<file path="config.mk">
export PLATFORM = asap7
export DESIGN_NAME = mem_port_arbiter
export DESIGN_NICKNAME = d
export VERILOG_FILES = /design/src/rtl/mem_port_arbiter_pkg.sv /design/src/rtl/mem_port_arbiter_grant_sel.sv /design/src/rtl/mem_port_arbiter.sv
export SDC_FILE = /design/constraint.sdc
export NUM_CORES = 1
export LEC_CHECK = 0
export ABC_CLOCK_PERIOD_IN_PS = 252
export BUFFER_PORTS_ARGS = -buffer_cell BUFx4_ASAP7_75t_R
export CORE_MARGIN = 1
export CORE_UTILIZATION = 47
export CORNER = TC
export CTS_BUF_LIST = BUFx16f_ASAP7_75t_R
export DETAILED_ROUTE_END_ITERATION = 8
export GPL_ROUTABILITY_DRIVEN = 0
export PLACE_DENSITY_LB_ADDON = 0.3
export SYNTH_ARGS = -nofsm -noshare
export SYNTH_HDL_FRONTEND = slang
export SYNTH_SLANG_ARGS = --single-unit
</file>
<file path="constraint.sdc">
# times in ps, capacitances in fF
create_clock -name clk -period 252 [get_ports clk]
set_input_delay 37.8 -clock clk [delete_from_list [all_inputs] [get_ports clk]]
set_output_delay 37.8 -clock clk [all_outputs]
set_load 1 [all_outputs]
</file>
<file path="src/rtl/mem_port_arbiter_pkg.sv">
// Shared definitions for the memory port arbiter slice.
//   state_e : arbiter FSM encoding (IDLE, ISSUE, RESP)
//   owner_e : transaction owner (OWN_I = fetch, OWN_D = data)
//   ADDR_W_DEF / DATA_W_DEF : default address and data widths
package manta_mem_pkg;

    localparam int unsigned ADDR_W_DEF = 16;
    localparam int unsigned DATA_W_DEF = 16;

    typedef enum logic [1:0] {
        IDLE  = 2'd0,
        ISSUE = 2'd1,
        RESP  = 2'd2
    } state_e;

    typedef enum logic {
        OWN_I = 1'b0,
        OWN_D = 1'b1
    } owner_e;

endpackage

</file>
<file path="src/rtl/mem_port_arbiter_grant_sel.sv">
// Combinational owner choice for the memory port arbiter.
//   i_req, d_req : fetch / data request lines
//   starve_cnt   : saturated count of data grants made while fetch waited
//   grant        : at least one request is pending
//   owner        : winning requester (valid when grant=1)
// Data wins a tie unless fetch has been passed over STARVE_MAX times.
module arb_grant_sel
    import manta_mem_pkg::*;
#(
    parameter int unsigned STARVE_MAX = 4
) (
    input  logic       i_req,
    input  logic       d_req,
    input  logic [3:0] starve_cnt,
    output logic       grant,
    output owner_e     owner
);

    always_comb begin
        grant = i_req | d_req;
        owner = OWN_D;
        if (i_req && !d_req) begin
            owner = OWN_I;
        end else if (i_req && d_req && (starve_cnt == 4'(STARVE_MAX))) begin
            owner = OWN_I;
        end
    end

endmodule

</file>
<file path="src/rtl/mem_port_arbiter.sv">
// Shares one single-port memory between the fetch path and the data path,
// one outstanding transaction at a time.
//   clk, rst                       : clock, synchronous active-high reset
//   i_req/i_addr -> i_ack/i_rdata  : fetch request / response
//   d_req/d_we/d_addr/d_wdata
//                -> d_ack/d_rdata  : load/store request / response
//   m_req/m_we/m_addr/m_wdata      : memory request, held until m_ack
//   m_ack/m_rdata                  : memory completion pulse and read data
//   busy                           : FSM not in IDLE
//   err_timeout, err_spurious      : sticky error flags, cleared by rst
module mem_port_arbiter
    import manta_mem_pkg::*;
#(
    parameter int unsigned ADDR_W     = ADDR_W_DEF,
    parameter int unsigned DATA_W     = DATA_W_DEF,
    parameter int unsigned STARVE_MAX = 4,
    parameter int unsigned TIMEOUT    = 255
) (
    input  logic              clk,
    input  logic              rst,
    input  logic              i_req,
    input  logic [ADDR_W-1:0] i_addr,
    output logic              i_ack,
    output logic [DATA_W-1:0] i_rdata,
    input  logic              d_req,
    input  logic              d_we,
    input  logic [ADDR_W-1:0] d_addr,
    input  logic [DATA_W-1:0] d_wdata,
    output logic              d_ack,
    output logic [DATA_W-1:0] d_rdata,
    output logic              m_req,
    output logic              m_we,
    output logic [ADDR_W-1:0] m_addr,
    output logic [DATA_W-1:0] m_wdata,
    input  logic              m_ack,
    input  logic [DATA_W-1:0] m_rdata,
    output logic              busy,
    output logic              err_timeout,
    output logic              err_spurious
);

    localparam int unsigned TMO_W = $clog2(TIMEOUT + 2);

    state_e              state_q, state_d;
    owner_e              owner_q, owner_d;
    logic [ADDR_W-1:0]   addr_q, addr_d;
    logic                we_q, we_d;
    logic [DATA_W-1:0]   wdata_q, wdata_d;
    logic [DATA_W-1:0]   rdata_q, rdata_d;
    logic [3:0]          starve_q, starve_d;
    logic [TMO_W-1:0]    tmo_q, tmo_d;
    logic                err_tmo_q, err_tmo_d;
    logic                err_spur_q, err_spur_d;

    logic                sel_grant;
    owner_e              sel_owner;

    arb_grant_sel #(
        .STARVE_MAX (STARVE_MAX)
    ) u_grant_sel (
        .i_req      (i_req),
        .d_req      (d_req),
        .starve_cnt (starve_q),
        .grant      (sel_grant),
        .owner      (sel_owner)
    );

    always_ff @(posedge clk) begin
        if (rst) begin
            state_q    <= IDLE;
            owner_q    <= OWN_I;
            addr_q     <= '0;
            we_q       <= 1'b0;
            wdata_q    <= '0;
            rdata_q    <= '0;
            starve_q   <= '0;
            tmo_q      <= '0;
            err_tmo_q  <= 1'b0;
            err_spur_q <= 1'b0;
        end else begin
            state_q    <= state_d;
            owner_q    <= owner_d;
            addr_q     <= addr_d;
            we_q       <= we_d;
            wdata_q    <= wdata_d;
            rdata_q    <= rdata_d;
            starve_q   <= starve_d;
            tmo_q      <= tmo_d;
            err_tmo_q  <= err_tmo_d;
            err_spur_q <= err_spur_d;
        end
    end

    always_comb begin
        state_d    = state_q;
        owner_d    = owner_q;
        addr_d     = addr_q;
        we_d       = we_q;
        wdata_d    = wdata_q;
        rdata_d    = rdata_q;
        starve_d   = starve_q;
        tmo_d      = tmo_q;
        err_tmo_d  = err_tmo_q;
        // Any completion outside ISSUE has no transaction to belong to.
        err_spur_d = err_spur_q | (m_ack && (state_q != ISSUE));

        case (state_q)
            IDLE: begin
                if (sel_grant) begin
                    state_d = ISSUE;
                    owner_d = sel_owner;
                    tmo_d   = '0;
                    if (sel_owner == OWN_I) begin
                        addr_d   = i_addr;
                        we_d     = 1'b0;
                        wdata_d  = '0;
                        starve_d = '0;
                    end else begin
                        addr_d  = d_addr;
                        we_d    = d_we;
                        wdata_d = d_wdata;
                        // Only count data grants that actually made fetch wait.
                        if (i_req && (starve_q != 4'(STARVE_MAX))) begin
                            starve_d = starve_q + 4'd1;
                        end
                    end
                end
            end
            ISSUE: begin
                if (m_ack) begin
                    // Stores report zero read data to their owner.
                    rdata_d = we_q ? '0 : m_rdata;
                    state_d = RESP;
                end else if ((TIMEOUT != 0) && (tmo_q == TMO_W'(TIMEOUT - 1))) begin
                    err_tmo_d = 1'b1;
                    rdata_d   = '0;
                    state_d   = RESP;
                end else begin
                    tmo_d = tmo_q + 1'b1;
                end
            end
            RESP: begin
                state_d = IDLE;
            end
            default: begin
                state_d = IDLE;
            end
        endcase
    end

    always_comb begin
        busy         = (state_q != IDLE);
        m_req        = (state_q == ISSUE);
        m_we         = m_req & we_q;
        m_addr       = m_req ? addr_q  : '0;
        m_wdata      = m_req ? wdata_q : '0;
        i_ack        = (state_q == RESP) && (owner_q == OWN_I);
        d_ack        = (state_q == RESP) && (owner_q == OWN_D);
        i_rdata      = i_ack ? rdata_q : '0;
        d_rdata      = d_ack ? rdata_q : '0;
        err_timeout  = err_tmo_q;
        err_spurious = err_spur_q;
    end

endmodule

</file>
==> run_results.csv, run 1 <==
group,metric,value,unit
power_and_ir_drop,power.share.switching,26.53,%
cts,cts_sinks,67,
power_and_ir_drop,comb_power_share,22.4,%
floorplanning,die_h,12.54,um
sta,slew_viol_final,0,
logic_synthesis,avgSynthCellArea,0.1230,sq um
logic_synthesis,async_flop_share,0,%
setup_path,cp-start-kind,"flop",
setup_path,path_cells,"BUFx6f -> INVx5 -> OR3x2 -> BUFx6f -> NOR2x1 -> BUFx4f",
layout,syn2layout_area_growth,54.25,%
power_and_ir_drop,power.leakage,0.09064,uW
setup_path,cp_common_cell,"BUFx6f",
outcome,outcome,"finished, violations left",
floorplanning,ioPinCount,141,
cts,cts_max_level,3,
sta,setup_ws,-27.78,ps
floorplanning,dieArea,157.1,sq um
setup_path,reg2regPathDepth,7,
logic_synthesis,synth_top_area_share,37.45,%
floorplanning,row_count,38,
power_and_ir_drop,pwr-share-seq,38.4,%
sta,setup_viol,67,
global_route,grt_usage,10.27,%
layout,final_core_util,74.86,%
detailed_routing,post-route-drc-count,0,
setup_path,worstReg2RegEnd,"starve_q[3]",
logic_synthesis,synth_seq_cells,67,
sta,relSlewSlack,60.22,%
logic_synthesis,syn_nets,494,
placed_design,place_hpwl,892.4,um
cts,root_buffer,"BUFx16f",
global_route,grt_pass1_wl,2.049,mm
global_route,grt_max_degree,36,
global_route,grt_pass1_vias,4444,
cts,cts_buffer_depth,2,
logic_synthesis,yosysUniqueCellTypes,28,
power_and_ir_drop,total_power,978.9,uW
sta,fin_crit,279.8,ps
layout,final_nets,654,
power_and_ir_drop,p_int,719.1,uW
layout,antenna_cells,0,
sta,worst_pin_slew,127.3,ps
floorplanning,die_x,12.54,um
hold_path,hp-class,"input pin to flop",
power_and_ir_drop,powerDensity,12170,nW/um^2
placed_design,io_buffers,140,
setup_path,cp-startpoint,"state_q[0]",
floorplanning,core,107.5,sq um
placed_design,dp_cells,630,
job,drv_cap,0,
sta,fmax,3574,MHz
logic_synthesis,synthTopCellsByArea,"DFFHQNx1 37%, NOR2x1 17%, AND3x1 6.4%",
logic_synthesis,synth.yosys.warnings,1,
setup_path,cp-end-kind,"output pin",
sta,grt_setup_unrepaired,"true",
power_and_ir_drop,switchingPower,259.8,uW
cts,clk_pin_slew_worst_paths,10,ps
setup_path,worst-path-max-fanout,8,
detailed_routing,drt_iter0_markers,70,
logic_synthesis,synth_largest_area_cell,"DFFHQNx1",
setup_path,slowest_stage,"DFFHQNx1",
setup_path,crit_path_end,"d_rdata[6]",
setup_path,slowest_delay,55,ps
setup_path,regToRegStartpoint,"state_q[1]",
setup_path,crit_required,214,ps
cts,cts_tree,"done",
sta,fin_worst_skew,3.213,ps
logic_synthesis,yosys.cell_count.top_type,"NOR2x1",
detailed_routing,drt_first_pass_iters,4,
cts,clk_latency,47,ps
detailed_routing,ant_nets,0,
floorplanning,start_util,48.53,%
setup_path,cp.arrival,242,ps
layout,n_fill_cell,508,
layout,stdcell_count,664,
logic_synthesis,synth_cells,424,
detailed_routing,via_per_inst,6.745,
logic_synthesis,synthFlopType,"DFFHQNx1",
power_and_ir_drop,ir_drop,6.694,mV
power_and_ir_drop,clock_power_share,39.2,%
detailed_routing,routedWlPerCell,1.980,um
detailed_routing,num_vias,4479,
outcome,violations,"setup timing",
logic_synthesis,yosysSeqAreaShare,37.45,%
global_route,grt-ovfl-total,0,
cts,numCtsBuffers,9,
sta,fin_crit_sh,111.0,%
detailed_routing,finalWirelength,1.315,mm
sta,timing.final.hold_violations,0,
logic_synthesis,syn_area,52.17,sq um
layout,drive_gt1_share,54.76,%
setup_path,r2r_slack,5,ps
logic_synthesis,netlist_top_cells_count,"102 x NOR2x1, 67 x DFFHQNx1, 38 x AND3x1, 33 x BUFx2, 28 x AO21x1",
setup_path,path_class,"flop to output pin",
## power by group through the flow
stage | Combinational (uW) | Sequential [uW] | Clock [uW]
global placement | 174 | 375 | 0
CTS | 203 | 373 | 386
global route | 227 | 377 | 396
finish | 219 | 376 | 384
detailed placement | 175 | 376 | 0
floorplan | 122 | 373 | 0
## critical path: cells and delay by family, from the launching register on
| family | cells | cell delay [ps] |
|---|---|---|
| buf+inv | 4 | 80 |
| simple gates | 2 | 58 |
| flops | 1 | 55 |
## repair_timing
action	4_1_cts	5_1_grt
endpoints found under the setup margin	84	99
setup buffers	7	5
cloned	8	2
resized for setup	149	58
pin swaps	1	7
hold buffers	0	0
## layout make-up
cell class	count	area, sq um	share of cell area (%)
clock buffers	9	2.887	3.588
flip-flops and latches	67	19.54	24.28
repair buffers	184	22.45	27.90
well taps	76	2.216	2.754
clock inverters	6	0.3353	0.4167
inverters	18	0.9185	1.142
multi-input cells	304	32.12	39.92
## per-stage QoR
step | setup WS, ps | hold WS [ps] | area [sq um] | setup TNS (ps)
after floorplan | -16.31 | 51.93 | 52.31 | -173.3
after global placement | -0.5119 | 55.44 | 68.82 | -3.493
after detailed placement | -3.890 | 55.40 | 68.82 | -34.37
after CTS | -27.10 | 9.332 | 77.76 | -1255
after global routing | -33.54 | 12.00 | 80.47 | -1682
final | -27.78 | 10.95 | 80.47 | -1300
## kinds of logic (layout without fill, tap and decap cells)
| logic type | after synthesis | count (layout) | synth area share, % |
|---|---|---|---|
| flops | 67 | 67 | 37.45 |
| xor+xnor | 2 | 2 | 0.6428 |
| compound gates | 95 | 97 | 19.28 |
| simple gates | 205 | 205 | 35.72 |
| buf+inv | 55 | 217 | 6.903 |
## sequential cells by signal, summed over array words and instances, names as in the netlist
register and flops:
addr_q 16, wdata_q 16, starve_q 4, rdata_q 16, tmo_q 9, state_q 2
err_spurious 1, owner_q 1, we_q 1, err_timeout 1
## metal layers
| metal | vias to the layer above | GRT usage, % | routed length [um] |
|---|---|---|---|
| M3 | 285 | 20.16 | 629 |
| M4 | 74 | 4.401 | 153 |
| M2 | 2350 | 21.18 | 467 |
| M5 | 0 | 4.766 | 65 |
| M1 | 1770 | - | - |
| M6 | 0 | 0 | 0 |
| M7 | - | 0 | 0 |
## layout by cell type (no fill, tap or decap), types with 2 or more instances in the layout
master    netlist  final
INVx1          18     15
INVx2           0      6
AO31x2          2      2
DFFHQNx1       67     67
AO21x1         28     28
AND5x1         16     16
AND2x2          6      6
OA21x2         20     20
OA211x2        23     23
INVx3           0      2
OR2x2           5      5
OR3x1          10      9
NOR2x2          0     46
NOR2x1        102     56
BUFx16f         0      9
NAND2x1        21     20
AOI21x1         3      3
BUFx4f          0     19
AND3x1         38     38
OAI21x1         8      8
AO21x2         10     12
BUFx6f          1     63
NAND2x2         1      2
BUFx3           3     22
AND4x1          2      2
BUFx12f         0      6
BUFx4           0     74
## worst min-delay path by stage
stage,from,to,cells after the start
3_3_place_gp,err_timeout,err_timeout,1
6_report,rst,tmo_q[8],2
3_5_place_dp,err_timeout,err_timeout,1
4_1_cts,rst,tmo_q[8],2
2_1_floorplan,err_timeout,err_timeout,1
5_1_grt,rst,tmo_q[8],2
(Power assumes the default switching activity.)
==> run 2, diff against run 1 <==
BUFFER_PORTS_ARGS = -buffer_cell BUFx2_ASAP7_75t_R   (was -buffer_cell BUFx4_ASAP7_75t_R)
==> run 2 against run 1 <==
Compared with the run above: the run still ends with setup timing unresolved; via count shrank 5.2%; clock-buffer cell count grew 1; flip-flop and latch count is the same; clock power grew 11%; critical path type unchanged; largest cell class unchanged; highest routed layer unchanged.
==> run_results.csv, run 2 (same netlist as run 1, synthesis figures left out) <==
group,metric,value,unit
floorplanning,start_util,48.53,%
power_and_ir_drop,total_power,968.1,uW
detailed_routing,post-route-drc-count,0,
sta,fmax,3784,MHz
global_route,grt_pass1_vias,4076,
setup_path,regToRegStartpoint,"tmo_q[6]",
setup_path,cp-end-kind,"output pin",
cts,numCtsBuffers,9,
detailed_routing,route.m4.wl,161,um
floorplanning,die_h,12.54,um
setup_path,slowest_stage,"DFFHQNx1",
global_route,m2_usage,19.77,%
power_and_ir_drop,ir_drop,5.984,mV
cts,root_buffer,"BUFx16f",
floorplanning,die_x,12.54,um
layout,drive_gt1_share,46.90,%
detailed_routing,routedWlPerCell,1.738,um
sta,worst_pin_slew,114.8,ps
layout,stdcell_count,656,
placed_design,dp_cells,631,
detailed_routing,drt_first_pass_iters,3,
layout,seq_area,19.54,sq um
setup_path,critical-path-top-delay-family,"buffers and inverters",
cts,cts_sinks,67,
detailed_routing,num_vias,4246,
setup_path,worstReg2RegEnd,"rdata_q[14]",
cts,cts_buffer_depth,2,
placed_design,pre_cts_ws,-6.580,ps
layout,multi_input_area,29.66,sq um
sta,grt_setup_unrepaired,"true",
layout,final_cell_mix,"94 x NOR2x1, 84 x BUFx3, 78 x BUFx2",
cts,cts_tree,"done",
layout,largestRegisters,"addr_q (16), rdata_q (16), wdata_q (16)",
detailed_routing,m3_length,488,um
sta,relSlewSlack,64.13,%
detailed_routing,ant_nets,0,
sta,fin_crit_sh,104.9,%
placed_design,io_buffers,140,
setup_path,worst-path-max-fanout,17,
job,drv_cap,0,
sta,fin_worst_skew,3.634,ps
global_route,grt_usage,8.989,%
setup_path,crit_required,214,ps
setup_path,path_cells,"BUFx6f -> OR3x1 -> BUFx6f -> NOR2x1 -> BUFx3",
cts,clk_latency,48,ps
setup_path,r2r_slack,4,ps
global_route,busiest_layer,"M2",
outcome,outcome,"finished, violations left",
hold_path,min_path_cells,2,
global_route,grt_pass1_wl,1.838,mm
layout,final_nets,645,
sta,setup_ws,-12.24,ps
layout,n_fill_cell,545,
setup_path,path_class,"flop to output pin",
cts,clk_pin_slew_worst_paths,10,ps
detailed_routing,wl_m2,434,um
sta,fin_crit,264.2,ps
floorplanning,dieArea,157.1,sq um
layout,syn2layout_area_growth,36.31,%
sta,final.setup.tns,-610.9,ps
setup_path,slowest_delay,57,ps
global_route,m3_usage,15.82,%
outcome,violations,"setup timing",
setup_path,cp_common_cell,"BUFx6f",
sta,timing.final.hold_violations,0,
cts,cts_max_level,3,
floorplanning,row_count,38,
setup_path,reg2regPathDepth,5,
setup_path,cp-start-kind,"flop",
hold_path,hp-class,"input pin to flop",
global_route,use_m4,5.130,%
hold_path,min_to,"tmo_q[8]",
hold_path,worstHoldStart,"rst",
power_and_ir_drop,power.leakage,0.07126,uW
layout,antenna_cells,0,
sta,setup_viol,68,
global_route,grt_max_degree,36,
power_and_ir_drop,powerDensity,13610,nW/um^2
setup_path,path_buf_inv,3,
layout,layout_commonest_cell,"NOR2x1",
floorplanning,core,107.5,sq um
detailed_routing,drt_iter0_markers,110,
global_route,grt-ovfl-total,0,
sta,slew_viol_final,0,
setup_path,cp.arrival,226,ps
detailed_routing,finalWirelength,1.140,mm
floorplanning,ioPinCount,141,
detailed_routing,via_per_inst,6.473,
placed_design,place_hpwl,847.5,um
sta,hold_slack,14.33,ps
[run 2: changes by cell type in the layout (fill, tap and decap cells not counted), moves of 5 or more]
cell,delta
BUFx3,+62
NOR2x2,-38
NOR2x1,+38
BUFx12f,-5
BUFx6f,-51
BUFx2,+78
BUFx4f,-19
BUFx4,-74
[run 2: where the power goes]
| group | internal [uW] | switching (uW) | leakage, uW | total [uW] |
|---|---|---|---|---|
| logic | 87.8 | 83.9 | 0.0507 | 172 |
| clock network | 280 | 147 | 0.00558 | 426 |
| registers | 349 | 21.5 | 0.0150 | 370 |
| total | 716 | 252 | 0.0713 | 968 |
[run 2: worst max-delay path by stage]
stage	slack, ps	from	endpoint	cells past startpoint
2_1_floorplan	-16	tmo_q[5]	state_q[1]	6
3_3_place_gp	-3	tmo_q[7]	rdata_q[10]	5
3_5_place_dp	-7	tmo_q[5]	rdata_q[12]	5
4_1_cts	-12	state_q[1]	i_rdata[5]	5
5_1_grt	-23	state_q[1]	d_rdata[15]	5
6_report	-12	state_q[1]	i_rdata[2]	5
[run 2: layout make-up]
| type | instances | share of cell area, % |
|---|---|---|
| sequential | 67 | 27.48 |
| clock inverter | 6 | 0.6151 |
| timing repair buffer | 176 | 21.45 |
| multi-input combinational | 303 | 41.71 |
| clock buffer | 10 | 4.511 |
| inverter | 18 | 1.128 |
| tap | 76 | 3.117 |
[run 2: metrics by stage]
step                cell area [sq um]  util, %
finish                          71.11    66.16
floorplan                       52.31        -
global placement                64.88    60.36
detailed placement              64.88    60.36
global route                    71.11    66.16
CTS                             70.30    65.41
[run 2: worst register-to-register path: stages (launching register included)]
cell	delay, ps
DFFHQNx1	53
OR3x1	37
OR4x2	54
OR2x2	31
AO21x2	36
AO21x2	30
[run 2: per-layer routing]
layer,share of wire (%),up-vias
M6,0,0
M3,43,311
M5,4.9,0
M4,14,61
M7,0,-
M1,-,1753
M2,38,2121
[run 2: repair_timing]
action	in CTS	in global routing
cloned	3	0
endpoints found under the setup margin	84	86
hold buffers	0	0
endpoints found under the hold margin	0	0
gates resized for setup	69	14
setup buffers	3	3
pin swaps	1	15
==> run 3, diff against run 2 <==
--- a/config.mk
+++ b/config.mk
@@ -19 +19,2 @@
 export SYNTH_SLANG_ARGS = --single-unit
+export TNS_END_PERCENT = 50
==> constraint.sdc (replaced) <==
# times in ps, capacitances in fF
create_clock -name clk -period 252 [get_ports clk]
set_input_delay 25.2 -clock clk [delete_from_list [all_inputs] [get_ports clk]]
set_output_delay 25.2 -clock clk [all_outputs]
set_load 1 [all_outputs]
==> run 3 against run 2 <==
Compared with the run above: the flow still finishes with violations (setup timing); via count shrank 0.66%; register-to-register slack is essentially flat; total power shrank 4.8%; die area is the same; cell count shrank 0.61%; clock skew grew 0.10 ps; clock-buffer cell count shrank 1; global-route usage grew 0.077 points; largest power group unchanged.
==> run_results.csv, run 3 (same netlist as run 1, synthesis figures left out) <==
group,metric,value,unit
cts,clk_latency,47,ps
setup_path,cp-start-kind,"flop",
floorplanning,dieArea,157.1,sq um
sta,final.setup.tns,-151.1,ps
sta,worst_pin_slew,120.0,ps
outcome,violations,"setup timing",
layout,antenna_cells,0,
cts,cts_tree,"done",
cts,clk_pin_slew_worst_paths,10,ps
setup_path,cp.arrival,234,ps
sta,fin_worst_skew,3.735,ps
layout,final_nets,641,
placed_design,io_buffers,140,
sta,grt_setup_unrepaired,"true",
setup_path,cp_common_cell,"BUFx6f",
setup_path,worst-path-max-fanout,17,
sta,fin_crit_sh,103.0,%
floorplanning,row_count,38,
detailed_routing,finalWirelength,1.168,mm
layout,largestRegisters,"addr_q (16), rdata_q (16), wdata_q (16)",
global_route,grt-ovfl-total,0,
sta,setup_ws,-7.581,ps
power_and_ir_drop,ir_drop,6.525,mV
power_and_ir_drop,powerDensity,13320,nW/um^2
sta,relSlewSlack,62.51,%
placed_design,place_hpwl,872.8,um
global_route,grt_max_degree,36,
floorplanning,die_x,12.54,um
layout,drive_gt1_share,44.62,%
setup_path,cp-startpoint,"state_q[1]",
floorplanning,start_util,48.53,%
setup_path,regToRegStartpoint,"state_q[1]",
layout,layout_commonest_cell,"BUFx2",
sta,timing.final.hold_violations,0,
power_and_ir_drop,total_power,921.5,uW
job,drv_cap,0,
cts,numCtsBuffers,9,
sta,slew_viol_final,0,
detailed_routing,drt_first_pass_iters,4,
sta,fin_crit,259.6,ps
layout,final_cell_mix,"105 x BUFx2, 102 x NOR2x1, 67 x DFFHQNx1",
detailed_routing,num_vias,4218,
cts,cts_sinks,67,
layout,final_core_util,64.37,%
detailed_routing,via_per_inst,6.469,
layout,stdcell_count,652,
global_route,grt_pass1_vias,4246,
setup_path,path_class,"flop to output pin",
cts,root_buffer,"BUFx16f",
hold_path,hp-class,"input pin to flop",
detailed_routing,drt_iter0_markers,63,
setup_path,cp-end-kind,"output pin",
placed_design,dp_cells,633,
setup_path,crit_required,227,ps
sta,setup_viol,32,
cts,cts_hold_buf,0,
floorplanning,ioPinCount,141,
setup_path,path_cells,"BUFx6f -> OR3x1 -> BUFx6f -> NOR2x1 -> BUFx3",
setup_path,slowest_stage,"DFFHQNx1",
global_route,grt_usage,9.066,%
hold_path,worstHoldStart,"d_wdata[4]",
detailed_routing,ant_nets,0,
floorplanning,core,107.5,sq um
power_and_ir_drop,power.leakage,0.06701,uW
layout,syn2layout_area_growth,32.62,%
outcome,outcome,"finished, violations left",
global_route,grt_pass1_wl,1.850,mm
setup_path,slowest_delay,60,ps
cts,cts_max_level,3,
detailed_routing,routedWlPerCell,1.791,um
detailed_routing,post-route-drc-count,0,
floorplanning,die_h,12.54,um
cts,cts_buffer_depth,2,
sta,fmax,3852,MHz
[run 3: changes by cell type in the layout (fill, tap and decap cells not counted), moves of 2 or more]
cell    before  now
NOR2x2       8    0
INVx3        3    1
NOR2x1      94  102
BUFx2       78  105
BUFx3       84   59
INVx1       17   20
BUFx6f      12    7
[run 3: repair_timing]
item | in CTS | in global routing
setup endpoints to repair | 83 | 87
resized for setup | 29 | 14
cloned | 0 | 1
pin swaps | 10 | 4
setup buffers | 0 | 2
[run 3: per-stage QoR]
step           cell area (sq um)  hold slack [ps]  worst slack (ps)
2_1_floorplan              52.17            47.14            -16.42
3_3_place_gp               64.75            53.54           -0.4332
3_5_place_dp               64.75            54.18            -3.160
4_1_cts                    68.60            15.37            -8.222
5_1_grt                    69.18            15.65            -17.38
6_report                   69.18            16.48            -7.581
[run 3: final timing paths]
path	endpoint	slack (ps)	cells after the start
max	i_rdata[6]	-8	5
min	wdata_q[4]	16	3
max reg2reg	starve_q[3]	2	7
min reg2reg	err_timeout	54	1
[run 3: cell type report]
class | count | area, sq um
Fill cell | 590 | 38.30
Multi-Input combinational cell | 303 | 29.26
Sequential cell | 67 | 19.54
Clock buffer | 9 | 2.887
Timing Repair Buffer | 172 | 14.10
Tap cell | 76 | 2.216
Inverter | 18 | 0.8019
Clock inverter | 7 | 0.3791
[run 3: power by group]
part,total (uW),switching [uW],internal [uW]
Clock,387,137,250
Combinational,165,82.3,82.6
Sequential,369,20.3,349
[run 3: layer usage]
layer	global-route usage (%)	wire length (um)
M2	18.82	434
M3	16.95	521
M4	5.078	157
M5	3.985	55
M6	0	0
M7	0	0
[run 3: worst max-delay path: cells and delay by family (launching register included)]
family,cells,cell delay [ps]
flops,1,60
simple gates,2,48
buf+inv,3,76
